<file path="config.mk">
export PLATFORM = ihp-sg13g2
export DESIGN_NAME = alu_issuer_flat
export DESIGN_NICKNAME = d
export VERILOG_FILES = /design/src/rtl/alu_issuer_if.sv /design/src/rtl/alu_issuer.sv /design/src/flat_wrapper.sv
export SDC_FILE = /design/constraint.sdc
export NUM_CORES = 1
export LEC_CHECK = 0
export BUFFER_PORTS_ARGS = -buffer_cell sg13g2_buf_2
export CELL_PAD_IN_SITES_DETAIL_PLACEMENT = 0
export CELL_PAD_IN_SITES_GLOBAL_PLACEMENT = 1
export CORE_ASPECT_RATIO = 0.9
export CORE_MARGIN = 20
export CORE_UTILIZATION = 25
export CTS_BUF_LIST = sg13g2_buf_8
export DETAILED_ROUTE_END_ITERATION = 8
export PLACE_DENSITY_LB_ADDON = 0.1
export SYNTH_ARGS = -nofsm -noshare
export SYNTH_HDL_FRONTEND = slang
export SYNTH_SLANG_ARGS = --single-unit
</file>
<file path="constraint.sdc">
create_clock -name clock -period 1 [get_ports clock]
set_input_delay 0.25 -clock clock [delete_from_list [all_inputs] [get_ports clock]]
set_output_delay 0.25 -clock clock [all_outputs]
set_load 0.005 [all_outputs]
</file>
<file path="src/rtl/alu_issuer_if.sv">
// Signal bundle between the ALU issuer, its command/response neighbours and the ALU.
// The master modport is the issuer's view; slave is everything around it.
interface alu_issuer_if #(
    parameter int N = 4
);
    logic         cmd_valid;
    logic         cmd_ready;
    logic [4:0]   cmd_opcode;
    logic [N-1:0] cmd_a;
    logic [N-1:0] cmd_b;
    logic         alu_start;
    logic         alu_finished;
    logic [4:0]   alu_opcode;
    logic [N-1:0] alu_a;
    logic [N-1:0] alu_b;
    logic [N-1:0] alu_y;
    logic         rsp_valid;
    logic         rsp_ready;
    logic [N-1:0] rsp_y;
    logic         rsp_timeout;
    logic         busy;

    modport master (
        input  cmd_valid, cmd_opcode, cmd_a, cmd_b, alu_finished, alu_y, rsp_ready,
        output cmd_ready, alu_start, alu_opcode, alu_a, alu_b, rsp_valid, rsp_y,
               rsp_timeout, busy
    );

    modport slave (
        output cmd_valid, cmd_opcode, cmd_a, cmd_b, alu_finished, alu_y, rsp_ready,
        input  cmd_ready, alu_start, alu_opcode, alu_a, alu_b, rsp_valid, rsp_y,
               rsp_timeout, busy
    );
endinterface

</file>
<file path="src/rtl/alu_issuer.sv">
// Launches one command at a time on the ALU start/finished handshake and returns the
// result (or a timeout marker) on a valid/ready response channel.
module alu_issuer #(
    parameter int N       = 4,
    parameter int TIMEOUT = 64
) (
    input  logic         clock,
    input  logic         reset,
    alu_issuer_if.master bus
);
    localparam int CW = (TIMEOUT > 1) ? $clog2(TIMEOUT) : 1;

    typedef enum logic [1:0] {
        IDLE,
        LAUNCH,
        WAIT,
        RESPOND
    } state_t;

    state_t       r_state;
    state_t       w_nextState;
    logic [CW-1:0] r_count;
    logic [CW-1:0] w_countNext;
    logic [4:0]   r_opcode;
    logic [N-1:0] r_a;
    logic [N-1:0] r_b;
    logic [N-1:0] r_rspY;
    logic         r_rspTimeout;
    logic         w_cmdReady;
    logic         w_accept;
    logic         w_timeUp;

    // A held-high finished from the ALU keeps new commands out until it drops.
    assign w_cmdReady  = (r_state == IDLE) && !bus.alu_finished && !reset;
    assign w_accept    = bus.cmd_valid && w_cmdReady;
    assign w_countNext = r_count + 1'b1;
    assign w_timeUp    = (w_countNext == CW'(TIMEOUT - 1));

    always_ff @(posedge clock or posedge reset) begin
        if (reset) begin
            r_state <= IDLE;
        end else begin
            r_state <= w_nextState;
        end
    end

    always_comb begin
        w_nextState   = r_state;
        bus.alu_start = 1'b0;
        bus.rsp_valid = 1'b0;
        bus.busy      = 1'b1;
        case (r_state)
            IDLE: begin
                bus.busy = 1'b0;
                if (w_accept) begin
                    w_nextState = LAUNCH;
                end
            end
            LAUNCH: begin
                bus.alu_start = 1'b1;
                w_nextState   = WAIT;
            end
            WAIT: begin
                if (bus.alu_finished || w_timeUp) begin
                    w_nextState = RESPOND;
                end
            end
            RESPOND: begin
                bus.rsp_valid = 1'b1;
                if (bus.rsp_ready) begin
                    w_nextState = IDLE;
                end
            end
            default: begin
                w_nextState = IDLE;
            end
        endcase
    end

    // Finished takes priority over the timeout when both land on the same WAIT cycle.
    always_ff @(posedge clock or posedge reset) begin
        if (reset) begin
            r_count      <= '0;
            r_opcode     <= '0;
            r_a          <= '0;
            r_b          <= '0;
            r_rspY       <= '0;
            r_rspTimeout <= 1'b0;
        end else begin
            case (r_state)
                IDLE: begin
                    if (w_accept) begin
                        r_opcode <= bus.cmd_opcode;
                        r_a      <= bus.cmd_a;
                        r_b      <= bus.cmd_b;
                    end
                end
                LAUNCH: begin
                    r_count <= '0;
                end
                WAIT: begin
                    r_count <= w_countNext;
                    if (bus.alu_finished) begin
                        r_rspY       <= bus.alu_y;
                        r_rspTimeout <= 1'b0;
                    end else if (w_timeUp) begin
                        r_rspY       <= '0;
                        r_rspTimeout <= 1'b1;
                    end
                end
                default: begin
                end
            endcase
        end
    end

    assign bus.cmd_ready   = w_cmdReady;
    assign bus.alu_opcode  = r_opcode;
    assign bus.alu_a       = r_a;
    assign bus.alu_b       = r_b;
    assign bus.rsp_y       = r_rspY;
    assign bus.rsp_timeout = r_rspTimeout;
endmodule

</file>
<file path="src/flat_wrapper.sv">
// flat-port wrapper written by rule: the top's interface ports become plain ports
module alu_issuer_flat 
#(
    parameter int N       = 4,
    parameter int TIMEOUT = 64
)
  (clock, reset, bus_cmd_valid, bus_cmd_opcode, bus_cmd_a, bus_cmd_b, bus_alu_finished, bus_alu_y, bus_rsp_ready, bus_cmd_ready, bus_alu_start, bus_alu_opcode, bus_alu_a, bus_alu_b, bus_rsp_valid, bus_rsp_y, bus_rsp_timeout, bus_busy);
  alu_issuer_if #(.N(N)) bus_i ();
  input  logic clock;
  input  logic reset;
  input wire logic [$bits(bus_i.cmd_valid)-1:0] bus_cmd_valid;
  input wire logic [$bits(bus_i.cmd_opcode)-1:0] bus_cmd_opcode;
  input wire logic [$bits(bus_i.cmd_a)-1:0] bus_cmd_a;
  input wire logic [$bits(bus_i.cmd_b)-1:0] bus_cmd_b;
  input wire logic [$bits(bus_i.alu_finished)-1:0] bus_alu_finished;
  input wire logic [$bits(bus_i.alu_y)-1:0] bus_alu_y;
  input wire logic [$bits(bus_i.rsp_ready)-1:0] bus_rsp_ready;
  output wire logic [$bits(bus_i.cmd_ready)-1:0] bus_cmd_ready;
  output wire logic [$bits(bus_i.alu_start)-1:0] bus_alu_start;
  output wire logic [$bits(bus_i.alu_opcode)-1:0] bus_alu_opcode;
  output wire logic [$bits(bus_i.alu_a)-1:0] bus_alu_a;
  output wire logic [$bits(bus_i.alu_b)-1:0] bus_alu_b;
  output wire logic [$bits(bus_i.rsp_valid)-1:0] bus_rsp_valid;
  output wire logic [$bits(bus_i.rsp_y)-1:0] bus_rsp_y;
  output wire logic [$bits(bus_i.rsp_timeout)-1:0] bus_rsp_timeout;
  output wire logic [$bits(bus_i.busy)-1:0] bus_busy;
  assign bus_i.cmd_valid = bus_cmd_valid;
  assign bus_i.cmd_opcode = bus_cmd_opcode;
  assign bus_i.cmd_a = bus_cmd_a;
  assign bus_i.cmd_b = bus_cmd_b;
  assign bus_i.alu_finished = bus_alu_finished;
  assign bus_i.alu_y = bus_alu_y;
  assign bus_i.rsp_ready = bus_rsp_ready;
  assign bus_cmd_ready = bus_i.cmd_ready;
  assign bus_alu_start = bus_i.alu_start;
  assign bus_alu_opcode = bus_i.alu_opcode;
  assign bus_alu_a = bus_i.alu_a;
  assign bus_alu_b = bus_i.alu_b;
  assign bus_rsp_valid = bus_i.rsp_valid;
  assign bus_rsp_y = bus_i.rsp_y;
  assign bus_rsp_timeout = bus_i.rsp_timeout;
  assign bus_busy = bus_i.busy;
  alu_issuer #(.N(N), .TIMEOUT(TIMEOUT)) u_core (.clock(clock), .reset(reset), .bus(bus_i));
endmodule
</file>
==> summary.txt, run 1 <==
Status
  – Status: completed

Clock network
  – CTS tree: done
  – H-Tree Depth: 2
  – Clock sink count: 26
  – Post-CTS Resized: 0
  – Root buffer cell: buf_8
  – CTS Buffer Depth: 2
  – Reg clk slew, reported paths: 0.03 ns
  – Post-CTS Setup Bufs: 0
  – Hold-fix buffers, CTS: 0
  – Clock Latency Late Sink: 0.14 ns
  – CTS Buf Count: 5

Timing
  – Minimum clock period: 0.9380 ns
  – Fin. max-slew vios: 0
  – Max-fanout violation count: 0
  – Slew HR: 90.84%
  – RSZ-0062 raised after global routing: no
  – Final setup fails: 0
  – Clock Skew: 0.001537 ns
  – Setup TNS: 0 ns
  – Worst-Margin Slew: 0.2297 ns
  – Final Hold Viols: 0
  – Max Freq: 1066 MHz
  – Tcrit/Tclk final: 93.80%

Setup path
  – R2R depth: 5
  – Crit end category: primary output
  – Worst Path Required: 0.75 ns
  – RR Startpoint: u_core.r_state[1]
  – Reg2reg setup slack: 0.10 ns
  – Kind of critical path: flip-flop to primary output
  – Worst Setup Start Kind: flip-flop
  – Worst Path Max Fanout: 8
  – FF-to-FF End: u_core.r_count[1]
  – CP arrival: 0.69 ns

Cells and area
  – Area growth, synth to finish: 29.43%
  – Final std cells w/o fill: 177
  – Layout Nets: 199
  – Fraction of layout cells with a size suffix above 1: 31.64%
  – Fin util: 34.81%
  – Ant. Diodes: 0

Logic synthesis
  – Avg Cell Area, Syn: 19.48 sq um
  – Synthesized area: 0.002201 sq mm
  – Register area share after synthesis: 57.87%
  – Synth Instances: 113
  – Top cells by area, synth: dfrbpq_1 (58%), mux2_1 (12%), nand3_1 (4.1%)
  – Leading area contributor after synthesis: dfrbpq_1
  – Yosys warns: 1
  – Yosys top cell area share: 57.87%
  – FF+latch count, synth: 26
  – Cell variety after synth: 23
  – Syn Nets: 135

Detailed routing
  – Number of remaining DRC errors: 0
  – Vias per inst: 5.486
  – Drt wl/cell: 25.84 um
  – DR vias: 971
  – DRT Wirelength: 4573 um
  – Antenna-violating nets left: 0
  – Initial DRC Count: 11
  – Drt pass-1 iters: 4

Power and ir drop
  – Leak pwr: 345.4 nW
  – Pwr Density: 1374 mW/mm^2
  – Pint: 3.014 mW
  – Seq pwr share: 55.9%
  – Combinational share of power: 27.9%
  – Net Switching: 899.1 uW
  – Switch share: 22.97%
  – Clk pwr share: 16.1%
  – Maximum vdd drop: 7066 uV

Placement
  – Final Wtd Congestion: 0.5019
  – Inst Count DP: 171
  – Port-buffer cells: 43
  – HPWL Detailed: 3798 um

Floorplan
  – Initial Util: 26.90%
  – N_taps: 0
  – Die area: 0.01792 sq mm
  – Vert. Die Dim: 129.0 um
  – Core area: 0.008183 sq mm
  – Num rows: 22
  – Die span in x: 138.9 um
  – # IOs: 44

Global routing
  – Largest net degree at the start of global routing: 9
  – Overflow after GRT: 0
  – Initial antenna violation count: 0
  – Total GRT Usage: 3.692%
  – First-pass GRT wire length: 7207 um
  – Vias in the first global route: 1107

Min path
  – Hold path start: bus_alu_y[1]
  – Hold crit path type: input pin to flip-flop
  – Worst Hold End: u_core.bus.rsp_y[1]
  – Hold Path Depth: 3

Flow run
  – # Max-Cap Violations: 0
-- metal layers --
layer	wire length (um)	up-vias	part of all wire, %	global-route usage (%)
Metal1	-	547	-	-
Metal2	2395	416	52	9.115
Metal3	2141	8	47	6.081
Metal4	36	0	0.79	0
Metal5	0	-	0	0
-- kinds of logic (layout without fill, tap and decap cells) --
kind of cell | count (synthesis) | count (layout) | share of synthesized area, %
multiplexers | 14 | 14 | 11.54
buffers and inverters | 9 | 73 | 3.380
AND/OR/NAND/NOR | 48 | 48 | 20.36
flip-flops | 26 | 26 | 57.87
AO/OA/AOI/OAI | 16 | 16 | 6.841
-- worst max path at each step --
stage / start / endpoint / cells past startpoint
finish: u_core.r_state[1] / bus_busy / 4
detailed placement: bus_alu_finished / u_core.bus.alu_b[3] / 5
global placement: bus_alu_finished / u_core.bus.alu_opcode[4] / 5
floorplan: reset / u_core.bus.alu_a[0] / 1
CTS: u_core.r_state[1] / bus_cmd_ready / 3
global route: u_core.r_state[1] / bus_busy / 4
-- area by class of cell --
type / instances / area, sq um
clock buffers: 5 / 117.9
inverters: 5 / 27.22
flip-flops and latches: 26 / 1274
repair buffers: 61 / 566.1
clock inverters: 2 / 10.89
multi-input cells: 78 / 852.8
fillers: 551 / 5334
-- Yosys cell counts --
cell and instances:
nand2_2 1, mux2_1 14, buf_2 1, or3_1 2, nor4_2 1, nand4_1 1, nor2_1 4, buf_8 1
nand2_1 9, dfrbpq_1 26, and2_1 8, nor2b_1 4, nand3b_1 1, a21oi_1 4, nor4_1 2, nand3_1 10
nand2b_1 4, buf_1 2, o21ai_1 10, a22oi_1 1, inv_1 5, a21o_1 1, and4_1 1
-- cell usage in the layout (no fill, tap or decap), types with 7 or more instances in the layout --
cell and n:
buf_2 46, dfrbpq_1 26, mux2_1 14, buf_1 12
nand3_1 10, o21ai_1 10, nand2_1 9, and2_1 8
inv_1 7, buf_8 7
-- stage by stage --
step | power (mW) | worst slack (ns) | hold WS (ns) | instance area [sq um]
2_1_floorplan | 2.738 | 0.09504 | 0.2798 | 2201
3_3_place_gp | 3.321 | 0.05234 | 0.2827 | 2727
3_5_place_dp | 3.333 | 0.008350 | 0.2874 | 2727
4_1_cts | 3.972 | 0.009400 | 0.2692 | 2856
5_1_grt | 4.145 | 0.0003899 | 0.2708 | 2849
6_report | 3.914 | 0.06201 | 0.2739 | 2849
-- sequential cells by signal, summed over array words and instances (netlist names) --
signal / flops
u_core.bus.alu_a: 4
u_core.bus.alu_b: 4
u_core.bus.alu_opcode: 5
u_core.bus.rsp_timeout: 1
u_core.bus.rsp_y: 4
u_core.r_count: 6
u_core.r_state: 2
-- critical path: stages, from the launching register on --
cell and delay, ns:
dfrbpq_1 0.21, buf_2 0.13, nor2_1 0.09, inv_1 0.04
buf_2 0.07
-- power groups by stage --
stage               Sequential [mW]  Clock, mW  Combinational [mW]
global route                   2.23      0.682                1.23
detailed placement             2.21          0                1.12
finish                         2.19      0.631                1.09
floorplan                      2.19          0               0.547
CTS                            2.20      0.645                1.13
global placement               2.20          0                1.12
No activity file was read; power rests on OpenSTA's default activity.
==> run 2, diff against run 1 <==
CELL_PAD_IN_SITES_DETAIL_PLACEMENT = not set   (was 0)
CELL_PAD_IN_SITES_GLOBAL_PLACEMENT = not set   (was 1)
PLACE_DENSITY_LB_ADDON = not set   (was 0.1)
clock period = 1.1 ns   (was 1 ns; I/O delays follow)
==> run 2 against run 1 <==
Sequential share of layout area increased by 1.0 points. Clock power fell by 10%. Via count grew 0.62%. Clock skew increased by 0.00083 ns. Setup slack better by 0.018 ns. Register-to-register slack gained 0.06 ns. Combinational power down 17%. Total power decreased by 11%. Global-route usage shrank 0.26 points. Worst hold slack better by 0.021 ns. Core utilization down 0.73 points. Critical path type unchanged. Critical endpoint is now bus_alu_start.
==> summary.txt, run 2 (same netlist as run 1, synthesis figures left out) <==
Status
  – Status: completed

Clock network
  – CTS tree: done
  – Clock Latency Late Sink: 0.14 ns (about the same)
  – Post-CTS Resized: 1 (+1)
  – CTS Buffer Depth: 2 (unchanged)
  – H-Tree Depth: 2 (unchanged)
  – Root buffer cell: buf_8
  – Reg clk slew, reported paths: 0.03 ns (about the same)
  – CTS Buf Count: 5 (unchanged)
  – Hold-fix buffers, CTS: 0 (unchanged)
  – Post-CTS Setup Bufs: 0 (unchanged)
  – Clock sink count: 26 (unchanged)

Cells and area
  – # fillers: 539 (-2.2%)
  – Commonest cells after routing, fill and taps aside: buf_2 (50), dfrbpq_1 (25), mux2_1 (14), nand3_1 (10), o21ai_1 (10)
  – Most common cell after layout, fill and taps aside: buf_2
  – Area growth, synth to finish: 26.71%
  – Largest reg by FF count: u_core.r_count
  – Layout Nets: 195 (-2.0%)
  – Max reg flops: 6 (unchanged)
  – Fraction of layout cells with a size suffix above 1: 33.53% (+1.9 points)
  – Multi-input gate area: 852.8 sq um (unchanged)
  – Final std cells w/o fill: 173 (-2.3%)
  – Reg area: 0.001276 sq mm (+0.14%)
  – Ant. Diodes: 0 (unchanged)
  – Final instance area: 0.002789 sq mm (-2.1%)

Global routing
  – Overflow after GRT: 0 (unchanged)
  – Vias in the first global route: 1069 (-3.4%)
  – Total GRT Usage: 3.430% (-0.26 points)
  – Initial antenna violation count: 0 (unchanged)
  – Largest net degree at the start of global routing: 9 (unchanged)
  – First-pass GRT wire length: 6638 um (-7.9%)

Placement
  – Inst Count DP: 166 (-2.9%)
  – Port-buffer cells: 43 (unchanged)
  – Place WS: 0.07164 ns (+0.06329 ns)
  – HPWL Detailed: 3551 um (-6.5%)
  – Area after DPL: 0.002656 sq mm (-2.6%)
  – Final Wtd Congestion: 0.5655 (+13%)

Floorplan
  – Vert. Die Dim: 129.0 um (unchanged)
  – Num rows: 22 (unchanged)
  – Core area: 0.008183 sq mm (unchanged)
  – # IOs: 44 (unchanged)
  – Die span in x: 138.9 um (unchanged)
  – Initial Util: 26.90% (unchanged)
  – N_taps: 0 (unchanged)
  – Die area: 0.01792 sq mm (unchanged)

Timing
  – Fin. max-slew vios: 0 (unchanged)
  – Final Hold Viols: 0 (unchanged)
  – Minimum clock period: 1.020 ns
  – Clock Skew: 0.002369 ns (+0.0008315 ns)
  – Setup TNS: 0 ns (unchanged)
  – Max Freq: 980.8 MHz
  – Fin worst setup slack: 0.08039 ns (+0.01838 ns)
  – Max-fanout violation count: 0 (unchanged)
  – RSZ-0062 raised after global routing: no
  – Slew HR: 91.46% (+0.62 points)
  – Tcrit/Tclk final: 92.69%
  – Final setup fails: 0 (unchanged)
  – Worst-Margin Slew: 0.2141 ns (-0.01563 ns)

Setup path
  – CP peak stage delay: 0.24 ns (+0.03 ns)
  – Worst Path Max Fanout: 8 (unchanged)
  – Slowest-stage cell, CP: dfrbpq_1
  – Critical-path cell list: buf_2 -> inv_1 -> nor2_1 -> buf_2
  – Kind of critical path: flip-flop to primary output
  – R2R depth: 4 (-1)
  – Worst Setup Start Kind: flip-flop
  – Most frequent cell on the critical path: buf_2
  – Crit end category: primary output
  – CP arrival: 0.74 ns (+0.05 ns)
  – Worst Path Required: 0.82 ns (+0.07 ns)

Detailed routing
  – Number of remaining DRC errors: 0 (unchanged)
  – DR vias: 977 (+0.62%)
  – Vias per inst: 5.647 (+2.9%)
  – Initial DRC Count: 21 (+10)
  – DRT Wirelength: 4370 um (-4.4%)
  – Antenna-violating nets left: 0 (unchanged)
  – Drt pass-1 iters: 4 (unchanged)
  – Drt wl/cell: 25.26 um (-2.2%)

Flow run
  – # Max-Cap Violations: 0 (unchanged)

Power and ir drop
  – Pwr Density: 1255 mW/mm^2 (-8.6%)
  – Leak pwr: 351.1 nW (+1.6%)
  – Maximum vdd drop: 9660 uV (+37%)

Min path
  – Hold Path Depth: 3 (unchanged)
  – Hold crit path type: input pin to flip-flop
==> run 2: changes by cell type in the layout (fill, tap and decap cells not counted), sizes merged <==
cell / change
buf: -4
==> run 2: where the power goes <==
group / internal, mW / total (mW) / switching [mW]
logic: 0.518 / 0.906 / 0.388
registers: 1.84 / 2.03 / 0.188
clock network: 0.341 / 0.565 / 0.224
==> run 2: worst max-delay path, delay by kind of cell, from the launching register on <==
family | cells | cell delay, ns
and+or+nand+nor | 1 | 0.07
buffers and inverters | 3 | 0.30
DFF | 1 | 0.24
==> run 2: metrics by stage <==
stage / util [%] / hold WS, ns / total power, mW
after floorplan: - / 0.2798 / 2.489
after global placement: 32.46 / 0.2874 / 2.956
after detailed placement: 32.46 / 0.2837 / 2.961
after CTS: 34.06 / 0.2928 / 3.542
after global routing: 34.08 / 0.3033 / 3.686
final: 34.08 / 0.2949 / 3.501
==> run 2: cell type report <==
type | count | area share [%]
sequential | 26 | 45.74
multi-input combinational | 78 | 30.58
timing repair buffer | 57 | 18.09
clock buffer | 5 | 4.229
inverter | 5 | 0.9759
clock inverter | 2 | 0.3904
==> run 2: worst paths after layout <==
kind / start / to / slack (ns)
min in group asynchronous: reset / u_core.bus.alu_opcode[2] / 0.44
hold reg to reg: u_core.bus.rsp_y[2] / u_core.bus.rsp_y[2] / 0.30
hold / removal: bus_alu_y[2] / u_core.bus.rsp_y[2] / 0.29
setup / recovery: u_core.r_state[0] / bus_alu_start / 0.08
setup reg to reg: u_core.r_state[0] / u_core.bus.alu_b[0] / 0.16
max in group asynchronous: reset / u_core.bus.alu_opcode[3] / 0.46
==> run 2: routing by layer <==
| metal | wire length (um) | GRT usage, % | share of wire, % | up-vias |
|---|---|---|---|---|
| Metal1 | - | - | - | 534 |
| Metal4 | 4 | 0 | 0.092 | 0 |
| Metal3 | 2248 | 6.003 | 51 | 4 |
| Metal5 | 0 | 0 | 0 | - |
| Metal2 | 2117 | 7.979 | 48 | 439 |
==> run 3, diff against run 2 <==
CAP_MARGIN = 20   (was not set)
clock period = 1.22 ns   (was 1.1 ns; I/O delays follow)
==> run 3 against run 2 <==
Register-to-register slack better by 0.08 ns. Critical endpoint unchanged. Via count down 3.3%. Core utilization is 0.16 points lower. Clock skew grew 0.00055 ns.
==> summary.txt, run 3 (same netlist as run 1, synthesis figures left out) <==
Cells and area
  – Most common cell after layout, fill and taps aside: buf_2
  – Max reg flops: 6 (unchanged)
  – Reg area: 0.001274 sq mm (-0.14%)
  – Commonest cells after routing, fill and taps aside: buf_2 (45), dfrbpq_1 (26), mux2_1 (14), nand3_1 (10), o21ai_1 (10)
  – Fraction of layout cells with a size suffix above 1: 31.76% (-1.8 points)
  – Multi-input gate area: 856.4 sq um (+0.43%)
  – Layout Nets: 192 (-1.5%)
  – Area growth, synth to finish: 26.13%
  – Largest reg by FF count: u_core.r_count
  – Final std cells w/o fill: 170 (-1.7%)
  – # fillers: 540 (+0.19%)
  – Fin util: 33.92% (-0.16 points)
  – Ant. Diodes: 0 (unchanged)

Placement
  – Place WS: 0.1104 ns (+0.03879 ns)
  – Port-buffer cells: 43 (unchanged)
  – Final Wtd Congestion: 0.5684 (+0.51%)
  – HPWL Detailed: 3625 um (+2.1%)
  – Inst Count DP: 163 (-1.8%)

Power and ir drop
  – Maximum vdd drop: 6629 uV (-31%)
  – Pwr Density: 1131 mW/mm^2 (-9.9%)
  – Leak pwr: 351.3 nW (about the same)

Timing
  – Tcrit/Tclk final: 91.51%
  – Worst-Margin Slew: 0.2046 ns (-0.009479 ns)
  – Final Hold Viols: 0 (unchanged)
  – Final setup fails: 0 (unchanged)
  – Slew HR: 91.84% (+0.38 points)
  – Max Freq: 895.8 MHz
  – Clock Skew: 0.002921 ns (+0.0005525 ns)
  – Fin. max-slew vios: 0 (unchanged)
  – Max-fanout violation count: 0 (unchanged)
  – Setup TNS: 0 ns (unchanged)
  – Minimum clock period: 1.116 ns
  – Fin worst setup slack: 0.1036 ns (+0.02324 ns)
  – RSZ-0062 raised after global routing: no

Setup path
  – Kind of critical path: flip-flop to primary output
  – Worst Path Required: 0.91 ns (+0.09 ns)
  – Crit end category: primary output
  – Worst Setup Start Kind: flip-flop
  – Worst Path Max Fanout: 8 (unchanged)
  – CP arrival: 0.81 ns (+0.07 ns)

Clock network
  – CTS Buf Count: 5 (unchanged)
  – Root buffer cell: buf_8
  – CTS tree: done
  – H-Tree Depth: 2 (unchanged)
  – CTS Buffer Depth: 2 (unchanged)
  – Clock Latency Late Sink: 0.15 ns (about the same)
  – Clock sink count: 26 (unchanged)
  – Reg clk slew, reported paths: 0.03 ns (about the same)

Detailed routing
  – DR vias: 945 (-3.3%)
  – Vias per inst: 5.559 (-1.6%)
  – Drt wl/cell: 26.05 um (+3.1%)
  – Initial DRC Count: 30 (+43%)
  – DRT Wirelength: 4428 um (+1.3%)
  – Antenna-violating nets left: 0 (unchanged)
  – Metal3 routed WL: 2251 um (+0.13%)
  – Number of remaining DRC errors: 0 (unchanged)
  – Wire length on Metal2: 2173 um (+2.6%)
  – Drt pass-1 iters: 3 (-1)
  – Metal4 WL: 4 um (unchanged)

Floorplan
  – Num rows: 22 (unchanged)
  – Vert. Die Dim: 129.0 um (unchanged)
  – Die span in x: 138.9 um (unchanged)
  – Initial Util: 26.90% (unchanged)
  – Core area: 0.008183 sq mm (unchanged)
  – # IOs: 44 (unchanged)
  – Die area: 0.01792 sq mm (unchanged)
  – N_taps: 0 (unchanged)

Global routing
  – First-pass GRT wire length: 6573 um (-0.98%)
  – Largest net degree at the start of global routing: 9 (unchanged)
  – Vias in the first global route: 974 (-8.9%)
  – Initial antenna violation count: 0 (unchanged)
  – Overflow after GRT: 0 (unchanged)
  – Total GRT Usage: 3.459% (+0.028 points)

Min path
  – Hold crit path type: flip-flop to flip-flop

Flow run
  – # Max-Cap Violations: 0 (unchanged)

Status
  – Status: completed
run 3: report_power, final:
part	total [mW]	switching, mW	internal, mW
logic	0.814	0.357	0.457
clock network	0.511	0.203	0.307
registers	1.81	0.156	1.66
run 3: metrics by stage:
stage	total power [mW]	hold WS (ns)	area [sq um]
floorplan	2.244	0.2798	2201
global placement	2.649	0.2876	2644
detailed placement	2.663	0.2919	2644
CTS	3.181	0.3003	2772
global route	3.319	0.3133	2776
finish	3.139	0.2925	2776
run 3: what timing repair did:
item,in CTS,in global routing
hold buffers,0,0
resized for setup,0,1
endpoints found under the setup margin,0,1
setup buffers,0,0
run 3: path summary, 6_finish.rpt:
check / startpoint / endpoint / slack, ns / cells past startpoint
worst min-delay path: u_core.bus.rsp_y[0] / u_core.bus.rsp_y[0] / 0.29 / 2
worst max register to register: u_core.r_state[1] / u_core.r_count[2] / 0.24 / 5
min in group asynchronous: reset / u_core.bus.alu_a[2] / 0.53 / 2
max in group asynchronous: reset / u_core.bus.rsp_y[3] / 0.44 / 3
worst min register to register: u_core.bus.rsp_y[0] / u_core.bus.rsp_y[0] / 0.29 / 2
worst max-delay path: u_core.r_state[1] / bus_alu_start / 0.10 / 4
run 3: area by class of cell:
type | instances | area share, %
Inverter | 5 | 0.9804
Multi-Input combinational cell | 78 | 30.85
Clock buffer | 5 | 4.248
Sequential cell | 26 | 45.88
Clock inverter | 2 | 0.3922
Timing Repair Buffer | 54 | 17.65
run 3: critical path: stages (launching register included):
cell and delay, ns:
dfrbpq_1 0.21, buf_1 0.18, buf_1 0.14, nor2_1 0.06
buf_2 0.08
run 3: per-layer routing:
layer	up-vias	global-route usage, %	share of wire (%)
Metal4	0	0	0.090
Metal2	417	8.006	49
Metal3	2	6.081	51
Metal1	526	-	-
Metal5	-	0	0
